File: src/rtl/pid_vel_integrator.sv
// Velocity-form output stage for the BLDC speed loop: accumulate/difference/hold/passthrough,
// then slew limiting, then saturation. One sample per three cycles (IDLE -> CALC -> LIMIT).
module pid_vel_integrator #(
   parameter int W        = 9,
   parameter int OUT_MAX  = 2**(W-1) - 1,
   parameter int OUT_MIN  = -(2**(W-1) - 1),
   parameter int SLEW_MAX = 0
) (
   input  logic                CLK,
   input  logic                RSTN,
   input  logic signed [W-1:0] in_vel,
   input  logic                in_valid,
   output logic                in_ready,
   input  logic [1:0]          mode,
   input  logic                clear,
   output logic signed [W-1:0] out_vel,
   output logic                out_valid,
   output logic                sat_hi,
   output logic                sat_lo,
   output logic                slew_lim
);

   localparam logic [1:0] IDLE  = 2'd0;
   localparam logic [1:0] CALC  = 2'd1;
   localparam logic [1:0] LIMIT = 2'd2;

   localparam logic [1:0] MODE_ACC  = 2'd0;
   localparam logic [1:0] MODE_DIFF = 2'd1;
   localparam logic [1:0] MODE_HOLD = 2'd2;

   localparam int WR = W + 2;
   localparam int WD = W + 3;

   localparam logic signed [WD-1:0] SLEW_C = WD'(SLEW_MAX);
   localparam logic signed [WD-1:0] MAX_C  = WD'(OUT_MAX);
   localparam logic signed [WD-1:0] MIN_C  = WD'(OUT_MIN);

   logic [1:0]           state_q, state_d;
   logic [1:0]           mode_q, mode_d;
   logic signed [W-1:0]  in_q, in_d;
   logic signed [W-1:0]  prev_old_q, prev_old_d;
   logic signed [W-1:0]  prev_in_q, prev_in_d;
   logic signed [WR-1:0] raw_q, raw_d;
   logic signed [W-1:0]  out_vel_q, out_vel_d;
   logic                 out_valid_q, out_valid_d;
   logic                 sat_hi_q, sat_hi_d;
   logic                 sat_lo_q, sat_lo_d;
   logic                 slew_lim_q, slew_lim_d;

   logic                 accept;
   logic signed [WR-1:0] out_x, in_x, prev_x;
   logic signed [WD-1:0] out_w, raw_w, delta, lim;

   assign in_ready = (state_q == IDLE);
   assign accept   = in_valid & in_ready & ~clear;

   assign out_x  = {{2{out_vel_q[W-1]}}, out_vel_q};
   assign in_x   = {{2{in_q[W-1]}}, in_q};
   assign prev_x = {{2{prev_old_q[W-1]}}, prev_old_q};
   assign out_w  = {{3{out_vel_q[W-1]}}, out_vel_q};
   assign raw_w  = {raw_q[WR-1], raw_q};
   assign delta  = raw_w - out_w;

   always_comb begin
      lim        = raw_w;
      slew_lim_d = 1'b0;
      if ((SLEW_MAX != 0) && ((delta > SLEW_C) || (delta < -SLEW_C))) begin
         lim        = delta[WD-1] ? (out_w - SLEW_C) : (out_w + SLEW_C);
         slew_lim_d = 1'b1;
      end
   end

   always_comb begin
      state_d     = state_q;
      mode_d      = mode_q;
      in_d        = in_q;
      prev_old_d  = prev_old_q;
      prev_in_d   = prev_in_q;
      raw_d       = raw_q;
      out_vel_d   = out_vel_q;
      out_valid_d = 1'b0;
      sat_hi_d    = sat_hi_q;
      sat_lo_d    = sat_lo_q;

      unique case (state_q)
         IDLE: begin
            if (accept) begin
               in_d       = in_vel;
               mode_d     = mode;
               prev_old_d = prev_in_q;
               prev_in_d  = in_vel;
               state_d    = CALC;
            end
         end
         CALC: begin
            case (mode_q)
               MODE_ACC:  raw_d = out_x + in_x;
               MODE_DIFF: raw_d = in_x - prev_x;
               MODE_HOLD: raw_d = out_x;
               default:   raw_d = in_x;
            endcase
            state_d = LIMIT;
         end
         LIMIT: begin
            out_valid_d = 1'b1;
            sat_hi_d    = 1'b0;
            sat_lo_d    = 1'b0;
            if (lim > MAX_C) begin
               out_vel_d = MAX_C[W-1:0];
               sat_hi_d  = 1'b1;
            end else if (lim < MIN_C) begin
               out_vel_d = MIN_C[W-1:0];
               sat_lo_d  = 1'b1;
            end else begin
               out_vel_d = lim[W-1:0];
            end
            state_d = IDLE;
         end
         default: state_d = IDLE;
      endcase

      // clear overrides everything, including an in-flight sample
      if (clear) begin
         state_d     = IDLE;
         prev_in_d   = '0;
         out_vel_d   = '0;
         out_valid_d = 1'b0;
         sat_hi_d    = 1'b0;
         sat_lo_d    = 1'b0;
      end
   end

   always_ff @(posedge CLK) begin
      if (!RSTN) begin
         state_q     <= IDLE;
         mode_q      <= 2'd0;
         in_q        <= '0;
         prev_old_q  <= '0;
         prev_in_q   <= '0;
         raw_q       <= '0;
         out_vel_q   <= '0;
         out_valid_q <= 1'b0;
         sat_hi_q    <= 1'b0;
         sat_lo_q    <= 1'b0;
         slew_lim_q  <= 1'b0;
      end else begin
         state_q     <= state_d;
         mode_q      <= mode_d;
         in_q        <= in_d;
         prev_old_q  <= prev_old_d;
         prev_in_q   <= prev_in_d;
         raw_q       <= raw_d;
         out_vel_q   <= out_vel_d;
         out_valid_q <= out_valid_d;
         sat_hi_q    <= sat_hi_d;
         sat_lo_q    <= sat_lo_d;
         if (clear) begin
            slew_lim_q <= 1'b0;
         end else if (state_q == LIMIT) begin
            slew_lim_q <= slew_lim_d;
         end
      end
   end

   assign out_vel   = out_vel_q;
   assign out_valid = out_valid_q;
   assign sat_hi    = sat_hi_q;
   assign sat_lo    = sat_lo_q;
   assign slew_lim  = slew_lim_q;

endmodule

File: config.mk
export PLATFORM = ihp-sg13g2
export DESIGN_NAME = pid_vel_integrator
export DESIGN_NICKNAME = d
export VERILOG_FILES = /design/src/rtl/pid_vel_integrator.sv
export SDC_FILE = /design/constraint.sdc
export NUM_CORES = 1
export LEC_CHECK = 0
export BUFFER_PORTS_ARGS = -buffer_cell sg13g2_buf_2
export CORE_MARGIN = 25
export CORE_UTILIZATION = 45
export CTS_CLUSTER_SIZE = 7
export DETAILED_ROUTE_END_ITERATION = 12
export HOLD_SLACK_MARGIN = 0.05
export PLACE_DENSITY = 0.66
export SYNTH_ARGS = -nofsm -noshare
export SYNTH_HDL_FRONTEND = slang
export SYNTH_SLANG_ARGS = --single-unit
File: constraint.sdc
create_clock -name CLK -period 1.7 [get_ports CLK]
set_input_delay 0.51 -clock CLK [delete_from_list [all_inputs] [get_ports CLK]]
set_output_delay 0.51 -clock CLK [all_outputs]
set_load 0.05 [all_outputs]
; Word-level counts from Yosys, hierarchy flattened
; Index checks and enable logic that the tools add are counted.
[word_totals]
output_inout_bits = 14
elab_cells = 36
in_bits = 15
reg_bits = 54
[op_classes]
muxes = 9
n_lt_le_gt_ge = 2
n_reduce_logical = 4
add_sub_neg = 2
bitwise = 4
n_eq_ne = 5
[ops]
columns = cell, n
row1 = $pmux W11 S3, 1
row2 = $mux W9, 2
row3 = $gt A11 B9 Y1 const B, 1
row4 = $lt A11 B9 Y1 const B, 1
row5 = $add A9 B9 Y10, 1
row6 = $sub A9 B9 Y10, 1
row7 = $eq A2 B1 Y1 const B, 2
row8 = $eq A2 B2 Y1 const B, 2
row9 = $logic_not A2 Y1, 2
row10 = $mux W1, 4
row11 = $pmux W2 S2, 1
row12 = $and A1 B1 Y1, 2
row13 = $mux W2, 1
row14 = $ne A2 B1 Y1 const B, 1
row15 = $not A1 Y1, 2
row16 = $reduce_and A2 Y1, 1
row17 = $reduce_or A2 Y1, 1

; Depth between registers and ports, before layout
; Gate-level depths: netlist (run 1).
[depth]
depth_word = 5
mapped_depth = 11
ltp_nobuf = 10

; Least setup slack after synthesis (run 1)
; No wires, ideal clock.
[synth_timing]
kind = register -> register
start = reg out_vel_q[0], in the netlist out_vel[0]
end = reg raw_q[5]
stages_incl_launch_ff = 12
path_slack_ps = -119
required_ps = 1577
t_arrival_ps = 1697
cell_sequence = dfrbpq_1 -> buf_8 -> inv_2 -> or4_1 -> a221oi_1 -> a221oi_1 -> o21ai_1 -> a21oi_1 -> xnor2_1 -> xnor2_1 -> nor3_1 -> nor3_1
[synth_via]
elab_chain_len = 2
[synth_rtl]
columns = item, line
row1 = from (decl), 44  ; logic signed [W-1:0] out_vel_q, out_vel_d;
row2 = from (signal assigned), 153  ; out_vel_q <= out_vel_d;
row3 = $add A9 B9 Y10, 97  ; MODE_ACC: raw_d = out_x + in_x;
row4 = $pmux W11 S3, 96  ; case (mode_q)
row5 = to (signal assigned), 152  ; raw_q <= raw_d;
row6 = to (decl), 43  ; logic signed [WR-1:0] raw_q, raw_d;
; No other way between the ends.
; A chain may end at the register's enable or synchronous reset.

; Worst setup path in the final report (run 1)
[layout_timing]
start = reg mode_q[0]
end = reg raw_q[9]
[layout_via]
elab_chain_len = 2
[layout_rtl]
columns = item, line
row1 = from (decl), 39  ; logic [1:0] mode_q, mode_d;
row2 = from (signal assigned), 148  ; mode_q <= mode_d;
row3 = $eq A2 B2 Y1 (tied with other cells), 96
row4 = $pmux W11 S3 *, 96
; Every way passes the cells marked *; elsewhere a longest branch is shown, timed or not.

==> results.cfg, run 1 <==
[status]
status = finished with violations
violations = setup timing

[worst_setup_path]
critPathLaunch = mode_q[0]
regToRegEndpoint = raw_q[9]
worst_r2r_path_depth = 14
slowest_stage = dfrbpq_1
critPathLaunchType = flop
r2r_slack_ns = -0.09
end_kind = flop
cp_data_arrival_time_ns = 1.91
required_ns = 1.82
crit_type = reg -> reg
worstPathMaxFanout = 6
path_cells = nor2b_2 -> buf_2 -> a21oi_2 -> a221oi_1 -> a221oi_1 -> buf_2 -> o21ai_1 -> buf_2 -> a21o_1 -> a22oi_1 -> nor2_2 -> buf_2 -> o21ai_1 -> nor2_1
max_stage_delay_ns = 0.19
cp_common_cell = buf_2
timing.rr.start = mode_q[0]

[placed_design]
hpwl_um = 9178
place_congestion = 0.4881
dp_cells = 515
place_area_mm2 = 0.006657
portBuffers = 27

[die]
dieArea_mm2 = 0.02653
core_area_mm2 = 0.01231
die_w_um = 162.9
die_h_um = 162.9
start_util = 0.4657
tapCellCount = 0
ios = 29
rows = 29

[routing]
wl_metal3_um = 5130
vias = 3142
route.metal4.wl_um = 434
detail-route-antenna-nets = 0
via_per_inst = 5.819
routed_wl_um = 11780
route.detailed.drc = 0
wire_per_inst_um = 21.81
drtPass1Iterations = 4
drt_iter0_markers = 177
metal2Wirelength_um = 6214

[final_layout]
final_cells = 540
final_nets = 550
fillers = 726
design_area_mm2 = 0.006978
antenna_cells = 0
area_delta_synth_final_pct = 21.71
layout-drive-gt1-share = 0.1315

[synth]
synth_seq_cells = 53
yosys.area.top_type = dfrbpq_1
synth.most_common_cell = nand2_1
yosys-top-cells-count = nand2_1 (79), a21oi_1 (57), dfrbpq_1 (53), nor2_1 (29), o21ai_1 (29)
synth_cell_types = 35
synth_top_cell_area_share = 0.4529
synth.avg_cell_area_um2 = 14.66
synth_warnings = 1
synth_area_leaders = dfrbpq_1 (45%), nand2_1 (10%), a21oi_1 (9.0%), o21ai_1 (4.6%), nor2_1 (3.7%)
netlist_area_mm2 = 0.005734
yosysSeqAreaShare = 0.4529
synth_flop_cell = dfrbpq_1
syn_inst = 391

[global_route]
antenna_found_initial = 0
grt_max_degree = 9
grt_overflow = 0
grt_pass1_vias = 3130
grt_pass1_wl_um = 18780
grt_use_total = 0.06191

[worst_hold_path]
hp-class = reg -> reg
hold_path_end = prev_old_q[5]
hold_start = prev_in_q[5]
min_path_cells = 2

[sta]
timing.final.crit_share = 1.052
hold_viol_final = 0
setup_viol = 6
worst_clock_skew_ns = 0.006227
slew_violations = 0
finalCriticalPeriod_ns = 1.789
fmax_mhz = 559.0
drv_fanout = 0
fin_ws_ns = -0.08906
slew_headroom = 0.8410
worst_slew_pin_slew_ns = 0.3987
rsz0062_at_grt = yes

[cts]
cts_root_buf = buf_4
cts_tree = built
htree_levels = 3
clock-sinks = 53
cts_hold_buf = 0
clock_latency_ns = 0.24
cts_buffer_depth = 2
clk_pin_slew_ns = 0.06
cts_made_buffers = 9

[job]
cap_viol_max_count = 0

[power]
vdd_ir_drop_max_v = 0.006343
p_per_area_mw_per_mm2 = 358.8
leakage_nw = 351.8
## final cells by class
| type | count | area [µm²] | area share |
|---|---|---|---|
| multi-input cells | 301 | 2903 | 0.4160 |
| flip-flops and latches | 53 | 2600 | 0.3726 |
| repair buffers | 103 | 831.0 | 0.1191 |
| clock buffers | 13 | 159.7 | 0.02288 |
| clock inverters | 3 | 16.33 | 0.002340 |
| tie cells | 54 | 391.9 | 0.05616 |
| inverters | 13 | 76.20 | 0.01092 |
## metrics by stage
step           hold WS [ns]  worst slack, ns  setup TNS, ns  power, mW    util
6_report             0.2921         -0.08906        -0.3655      2.504  0.5668
5_1_grt              0.3104          -0.2180         -1.323      2.600  0.5668
4_1_cts              0.2988         -0.06577        -0.2914      2.513  0.5631
3_5_place_dp         0.2836         -0.07621        -0.3801      1.997  0.5407
3_3_place_gp         0.2796         -0.03948       -0.09510      1.991  0.5407
2_1_floorplan        0.2728         -0.01295       -0.02234      1.920       -
## where the power goes
group / internal [mW] / switching, mW
logic: 0.0973 / 0.157
clock network: 0.227 / 0.289
registers: 1.72 / 0.0182
total: 2.04 / 0.464
## sequential cells by signal, indices dropped and copies added, names as in the netlist
name        count
raw_q          10
in_q            9
out_vel         9
prev_in_q       9
prev_old_q      9
mode_q          2
state_q         2
out_valid       1
sat_hi          1
sat_lo          1
## worst max path at each step
stage               end  slack (ns)  cells past startpoint
2_1_floorplan  raw_q[7]       -0.01                     10
3_3_place_gp   raw_q[5]       -0.04                     12
3_5_place_dp   raw_q[9]       -0.08                     13
4_1_cts        raw_q[9]       -0.07                     14
5_1_grt        raw_q[9]       -0.22                     13
6_report       raw_q[9]       -0.09                     14
## logic make-up (layout without fill, tap and decap cells)
group                  Yosys count  count (layout)  share of synthesized area
AND/OR/NAND/NOR                178             178                     0.2671
other                            2              54                   0.002532
multiplexers                     3               3                   0.009494
AO/OA/AOI/OAI                  104             104                     0.1781
flip-flops                      53              53                     0.4529
buffers and inverters           35             132                    0.04937
XOR/XNOR                        16              16                    0.04051
## layer usage
layer	up-vias	GRT usage	share of wire
Metal4	0	0.001888	0.037
Metal2	1428	0.1541	0.53
Metal3	81	0.09802	0.44
Metal5	-	0	0
Metal1	1633	-	-
## what timing repair did
| action | in CTS | in global routing |
|---|---|---|
| pin swaps | 7 | 15 |
| endpoints found under the hold margin | 0 | 0 |
| setup buffers | 9 | 2 |
| setup endpoints to repair | 6 | 8 |
| gates resized for setup | 5 | 9 |
## cells in the final DEF (no fill, tap or decap), drive strengths merged, types with 9 or more instances in the layout
cell type | synthesis | layout
nand3 | 11 | 11
inv | 13 | 16
nand2 | 79 | 79
nor3 | 11 | 11
nor2 | 30 | 30
o21ai | 29 | 29
tiehi | 1 | 53
nor2b | 9 | 9
a21oi | 60 | 60
buf | 22 | 116
dfrbpq | 53 | 53
xnor2 | 10 | 10
## worst max-delay path: cells and delay by family, from the launching register on
family,cells,cell delay (ns)
AO/OA/AOI/OAI,7,0.74
buffers and inverters,4,0.43
AND/OR/NAND/NOR,3,0.32
flip-flops,1,0.19
Note: power is estimated with default switching activity, not from simulation.
==> run 2, diff against run 1 <==
Settings changed: CORE_UTILIZATION 45 to 25, PLACE_DENSITY 0.66 to 0.42, SETUP_SLACK_MARGIN set to 0.15.
==> run 2 against run 1 <==
Against the previous run: the run still ends with setup timing unresolved; clock power is 48% higher; non-clock buffer count is 13 higher; clock-buffer cell count stayed put; cell area is 2.9% higher; global-route usage is 1.8 points lower; routed wire length is 8.6% higher; hold slack worse by 0.00058 ns; setup slack better by 0.015 ns; clock skew is 0.0011 ns higher; utilization is 24 points lower; register-to-register slack better by 0.02 ns; critical path type unchanged; largest cell class unchanged.
==> results.cfg, run 2 (synthesized netlist as in run 1, its figures left out) <==
[routing]
vias = 3038
detail-route-antenna-nets = 0
drtPass1Iterations = 4
routed_wl_um = 12800
via_per_inst = 5.494
drt_iter0_markers = 141
wire_per_inst_um = 23.14
route.metal4.wl_um = 148
metal2Wirelength_um = 6481
route.detailed.drc = 0
wl_metal3_um = 6165

[worst_setup_path]
endpoint = raw_q[8]
end_kind = flop
r2r_slack_ns = -0.07
required_ns = 1.76
critPathLaunchType = flop
timing.rr.start = out_vel[0]
crit_type = reg -> reg
worstSetupPathDepth = 12
path_buf_inv = 2
worstPathMaxFanout = 4
critPathLaunch = out_vel[0]
cp_data_arrival_time_ns = 1.84
path_cells = buf_1 -> or4_1 -> buf_2 -> nor4_2 -> or3_2 -> or3_1 -> a21o_1 -> nand4_1 -> a22oi_1 -> nor2_2 -> or4_1 -> nand3_1
slowest_stage = or4_1
worst_r2r_path_depth = 12
cp_common_cell = or4_1
regToRegEndpoint = raw_q[8]
max_stage_delay_ns = 0.23
critical_path.top_delay_family = simple AND/OR/NAND/NOR gates

[final_layout]
fillers = 1574
layout_commonest_cell = nand2_1
largest_reg_flops = 10
area_delta_synth_final_pct = 25.25
final_nets = 563
multiInputGateArea_mm2 = 0.002894
seq_area_mm2 = 0.002605
final_cells = 553
layout_common_cells = nand2_1 (77), buf_1 (76), a21oi_1 (53), tiehi (53), dfrbpq_1 (48)
antenna_cells = 0
top_register = raw_q
layout-drive-gt1-share = 0.1410

[die]
start_util = 0.2580
rows = 39
die_w_um = 201.4
die_h_um = 201.4
core_area_mm2 = 0.02222
ios = 29
tapCellCount = 0
dieArea_mm2 = 0.04058

[cts]
clock-sinks = 53
cts_root_buf = buf_8
htree_levels = 3
cts_hold_buf = 0
clk_pin_slew_ns = 0.04
cts_made_buffers = 9
cts_tree = built
cts_buffer_depth = 2
clock_latency_ns = 0.18

[job]
cap_viol_max_count = 0

[power]
leakage_nw = 947.6
p_per_area_mw_per_mm2 = 384.9
vdd_ir_drop_max_v = 0.01475

[placed_design]
dp_cells = 517
portBuffers = 27
place_congestion = 0.4549
hpwl_um = 9998

[sta]
rsz0062_at_grt = yes
fin_setup_tns_ns = -0.3349
worst_slew_pin_slew_ns = 0.4353
setup_viol = 7
fmax_mhz = 563.7
drv_fanout = 0
worst_clock_skew_ns = 0.007374
fin_ws_ns = -0.07395
slew_headroom = 0.8264
holdWs_ns = 0.2915
slew_violations = 0
hold_viol_final = 0
timing.final.crit_share = 1.044
finalCriticalPeriod_ns = 1.774

[status]
violations = setup timing
status = finished with violations

[global_route]
grt_pass1_wl_um = 20220
grt_pass1_vias = 3221
antenna_found_initial = 0
grt_overflow = 0
grt_max_degree = 9
grt_use_total = 0.04385

[worst_hold_path]
min_path_cells = 2
hp-class = reg -> reg
[run 2: changes by cell type in the layout (fill, tap and decap cells not counted), sizes merged]
cell / delta
buf: +13
[run 2: per-stage QoR]
step / instance area (µm²) / worst slack, ns / power [mW] / util
6_report: 7181 / -0.07395 / 2.764 / 0.3232
5_1_grt: 7181 / -0.2260 / 2.882 / 0.3232
4_1_cts: 7063 / -0.05015 / 2.791 / 0.3179
3_5_place_dp: 6690 / -0.08217 / 2.002 / 0.3011
3_3_place_gp: 6690 / -0.03356 / 2.001 / 0.3011
2_1_floorplan: 6122 / -0.01295 / 1.920 / -
[run 2: area by class of cell]
class | count | area share
sequential | 53 | 0.3628
tie | 54 | 0.05457
clock inverter | 3 | 0.002274
clock buffer | 13 | 0.03360
multi-input combinational | 301 | 0.4030
inverter | 13 | 0.01061
timing repair buffer | 116 | 0.1331
[run 2: what timing repair did]
item / in CTS / in global routing
pin swaps: 12 / 18
gates resized for setup: 8 / 11
setup endpoints to repair: 7 / 8
setup buffers: 12 / 8
[run 2: worst register-to-register path: cells and delay by family, from the launching register on]
kind	cells	stage delay [ns]
simple gates	8	0.99
compound gates	2	0.30
buf+inv	2	0.18
flops	1	0.21
[run 2: layer usage]
layer / part of all wire / GRT usage / up-vias
Metal5: 0 / 0 / -
Metal4: 0.012 / 0 / 0
Metal3: 0.48 / 0.07701 / 38
Metal2: 0.51 / 0.1007 / 1342
Metal1: - / - / 1658
[run 2: power by group]
group          internal, mW  switching (mW)  total [mW]
Combinational        0.0990           0.157       0.256
Sequential             1.72          0.0178        1.74
Clock                 0.423           0.342       0.766
[run 2: how the worst min path moves through the flow]
stage | slack (ns) | startpoint | to
after floorplan | 0.27 | prev_in_q[0] | prev_old_q[0]
after global placement | 0.28 | prev_in_q[6] | prev_old_q[6]
after detailed placement | 0.28 | prev_in_q[6] | prev_old_q[6]
after CTS | 0.29 | prev_in_q[6] | prev_old_q[6]
after global routing | 0.31 | prev_in_q[5] | prev_old_q[5]
final | 0.29 | prev_in_q[5] | prev_old_q[5]
==> run 3, diff against run 2 <==
Settings changed: PLACE_DENSITY 0.42 to 0.45.
==> run 3 against run 2 <==
Against the previous run: the flow still finishes with violations (setup timing); die area unchanged; clock-buffer cell count unchanged; global-route usage shrank 0.19 points; clock skew is 0.0029 ns lower; non-clock buffer count fell by 5; combinational power hardly changed; register-to-register slack about the same; clock power is 2% lower; sequential share of layout area is 0.23 points higher; critical path type unchanged.
==> results.cfg, run 3 (synthesized netlist as in run 1, its figures left out) <==
[status]
status = finished with violations
violations = setup timing

[routing]
routed_wl_um = 12030
detail-route-antenna-nets = 0
metal2Wirelength_um = 6238
vias = 3021
route.detailed.drc = 0
via_per_inst = 5.513
wl_metal3_um = 5729
route.metal4.wl_um = 56
wire_per_inst_um = 21.94
drt_iter0_markers = 106
drtPass1Iterations = 4

[sta]
worst_clock_skew_ns = 0.004454
slew_headroom = 0.8377
slew_violations = 0
worst_slew_pin_slew_ns = 0.4069
fin_ws_ns = -0.07501
fmax_mhz = 563.4
setup_viol = 6
rsz0062_at_grt = yes
finalCriticalPeriod_ns = 1.775
hold_viol_final = 0
fin_setup_tns_ns = -0.2892
timing.final.crit_share = 1.044
drv_fanout = 0

[placed_design]
dp_slack_ns = -0.07292
dp_cells = 515
portBuffers = 27
hpwl_um = 9526
place_congestion = 0.4535

[final_layout]
antenna_cells = 0
layout-drive-gt1-share = 0.1314
largest_reg_flops = 10
top_register = raw_q
final_cells = 548
area_delta_synth_final_pct = 24.46
final_nets = 558
layout_common_cells = buf_1 (79), nand2_1 (77), tiehi (53), a21oi_1 (52), dfrbpq_1 (48)
final_core_util = 0.3212
layout_commonest_cell = buf_1

[worst_setup_path]
required_ns = 1.76
crit_type = reg -> reg
critPathLaunchType = flop
r2r_slack_ns = -0.08
cp_data_arrival_time_ns = 1.83
worstPathMaxFanout = 7
end_kind = flop

[global_route]
grt_use_total = 0.04190
grt_max_degree = 9
grt_pass1_wl_um = 19550
antenna_found_initial = 0
grt_overflow = 0
grt_pass1_vias = 3208

[die]
dieArea_mm2 = 0.04058
rows = 39
start_util = 0.2580
die_h_um = 201.4
die_w_um = 201.4
core_area_mm2 = 0.02222
tapCellCount = 0
ios = 29

[cts]
cts_hold_buf = 0
clock-sinks = 53
clk_pin_slew_ns = 0.03
cts_made_buffers = 9
cts_root_buf = buf_8
cts_buffer_depth = 2
htree_levels = 3
clock_latency_ns = 0.18
cts_tree = built

[power]
netSwitchingPower_mw = 0.4957
internal_power_mw = 2.245
p_per_area_mw_per_mm2 = 384.3
totalPowerFinal_mw = 2.742
pwr-share-comb = 0.092
vdd_ir_drop_max_v = 0.006427
swShare = 0.1808
leakage_nw = 957.1
pwr-share-seq = 0.635
pwr-share-clk = 0.273

[job]
cap_viol_max_count = 0

[worst_hold_path]
hp-class = reg -> reg
[run 3: changes by cell type in the layout (fill, tap and decap cells not counted), sizes merged]
cell  before  now
buf      129  124
[run 3: path summary, 6_finish.rpt]
check / from / endpoint / depth (start not counted)
worst min-delay path: prev_in_q[8] / prev_old_q[8] / 2
worst min register to register: prev_in_q[8] / prev_old_q[8] / 2
worst max-delay path: out_vel[0] / raw_q[8] / 12
worst max register to register: out_vel[0] / raw_q[8] / 12
[run 3: final cells by class]
type,instances,area (µm²)
clock buffer,13,241.3
clock inverter,3,16.33
fill,1536,15080
inverter,13,76.20
multi-input combinational,301,2905
sequential,53,2605
tie,54,391.9
timing repair buffer,111,899.9
[run 3: routing by layer]
layer   GRT usage  up-vias  part of all wire
Metal5          0        -                 0
Metal4          0        0            0.0047
Metal3    0.07071       20              0.48
Metal2    0.09993     1355              0.52
Metal1          -     1646                 -
[run 3: what timing repair did]
item,CTS,global route
pin swaps,18,21
setup endpoints to repair,7,8
setup buffers,13,4
resized for setup,5,13
[run 3: power by group through the flow]
stage          Clock (mW)  Combinational (mW)  Sequential, mW
2_1_floorplan           0               0.166            1.75
6_report            0.748               0.253            1.74
3_5_place_dp            0               0.239            1.76
3_3_place_gp            0               0.238            1.76
5_1_grt             0.825               0.289            1.74
4_1_cts             0.780               0.248            1.74
[run 3: worst max-delay path, stage by stage, from the launching register on]
cell and delay [ns]:
dfrbpq_2 0.24, buf_1 0.11, inv_4 0.03, or4_1 0.16
a221oi_1 0.18, a221oi_1 0.15, o21ai_1 0.20, a21o_1 0.14
a22oi_1 0.11, nor2_2 0.10, buf_1 0.08, nand3_1 0.08
nand3_1 0.06
[run 3: per-stage QoR]
step	cell area, µm²	hold slack [ns]
2_1_floorplan	6122	0.2728
3_3_place_gp	6668	0.2777
3_5_place_dp	6668	0.2807
4_1_cts	7054	0.2897
5_1_grt	7136	0.3028
6_report	7136	0.2900
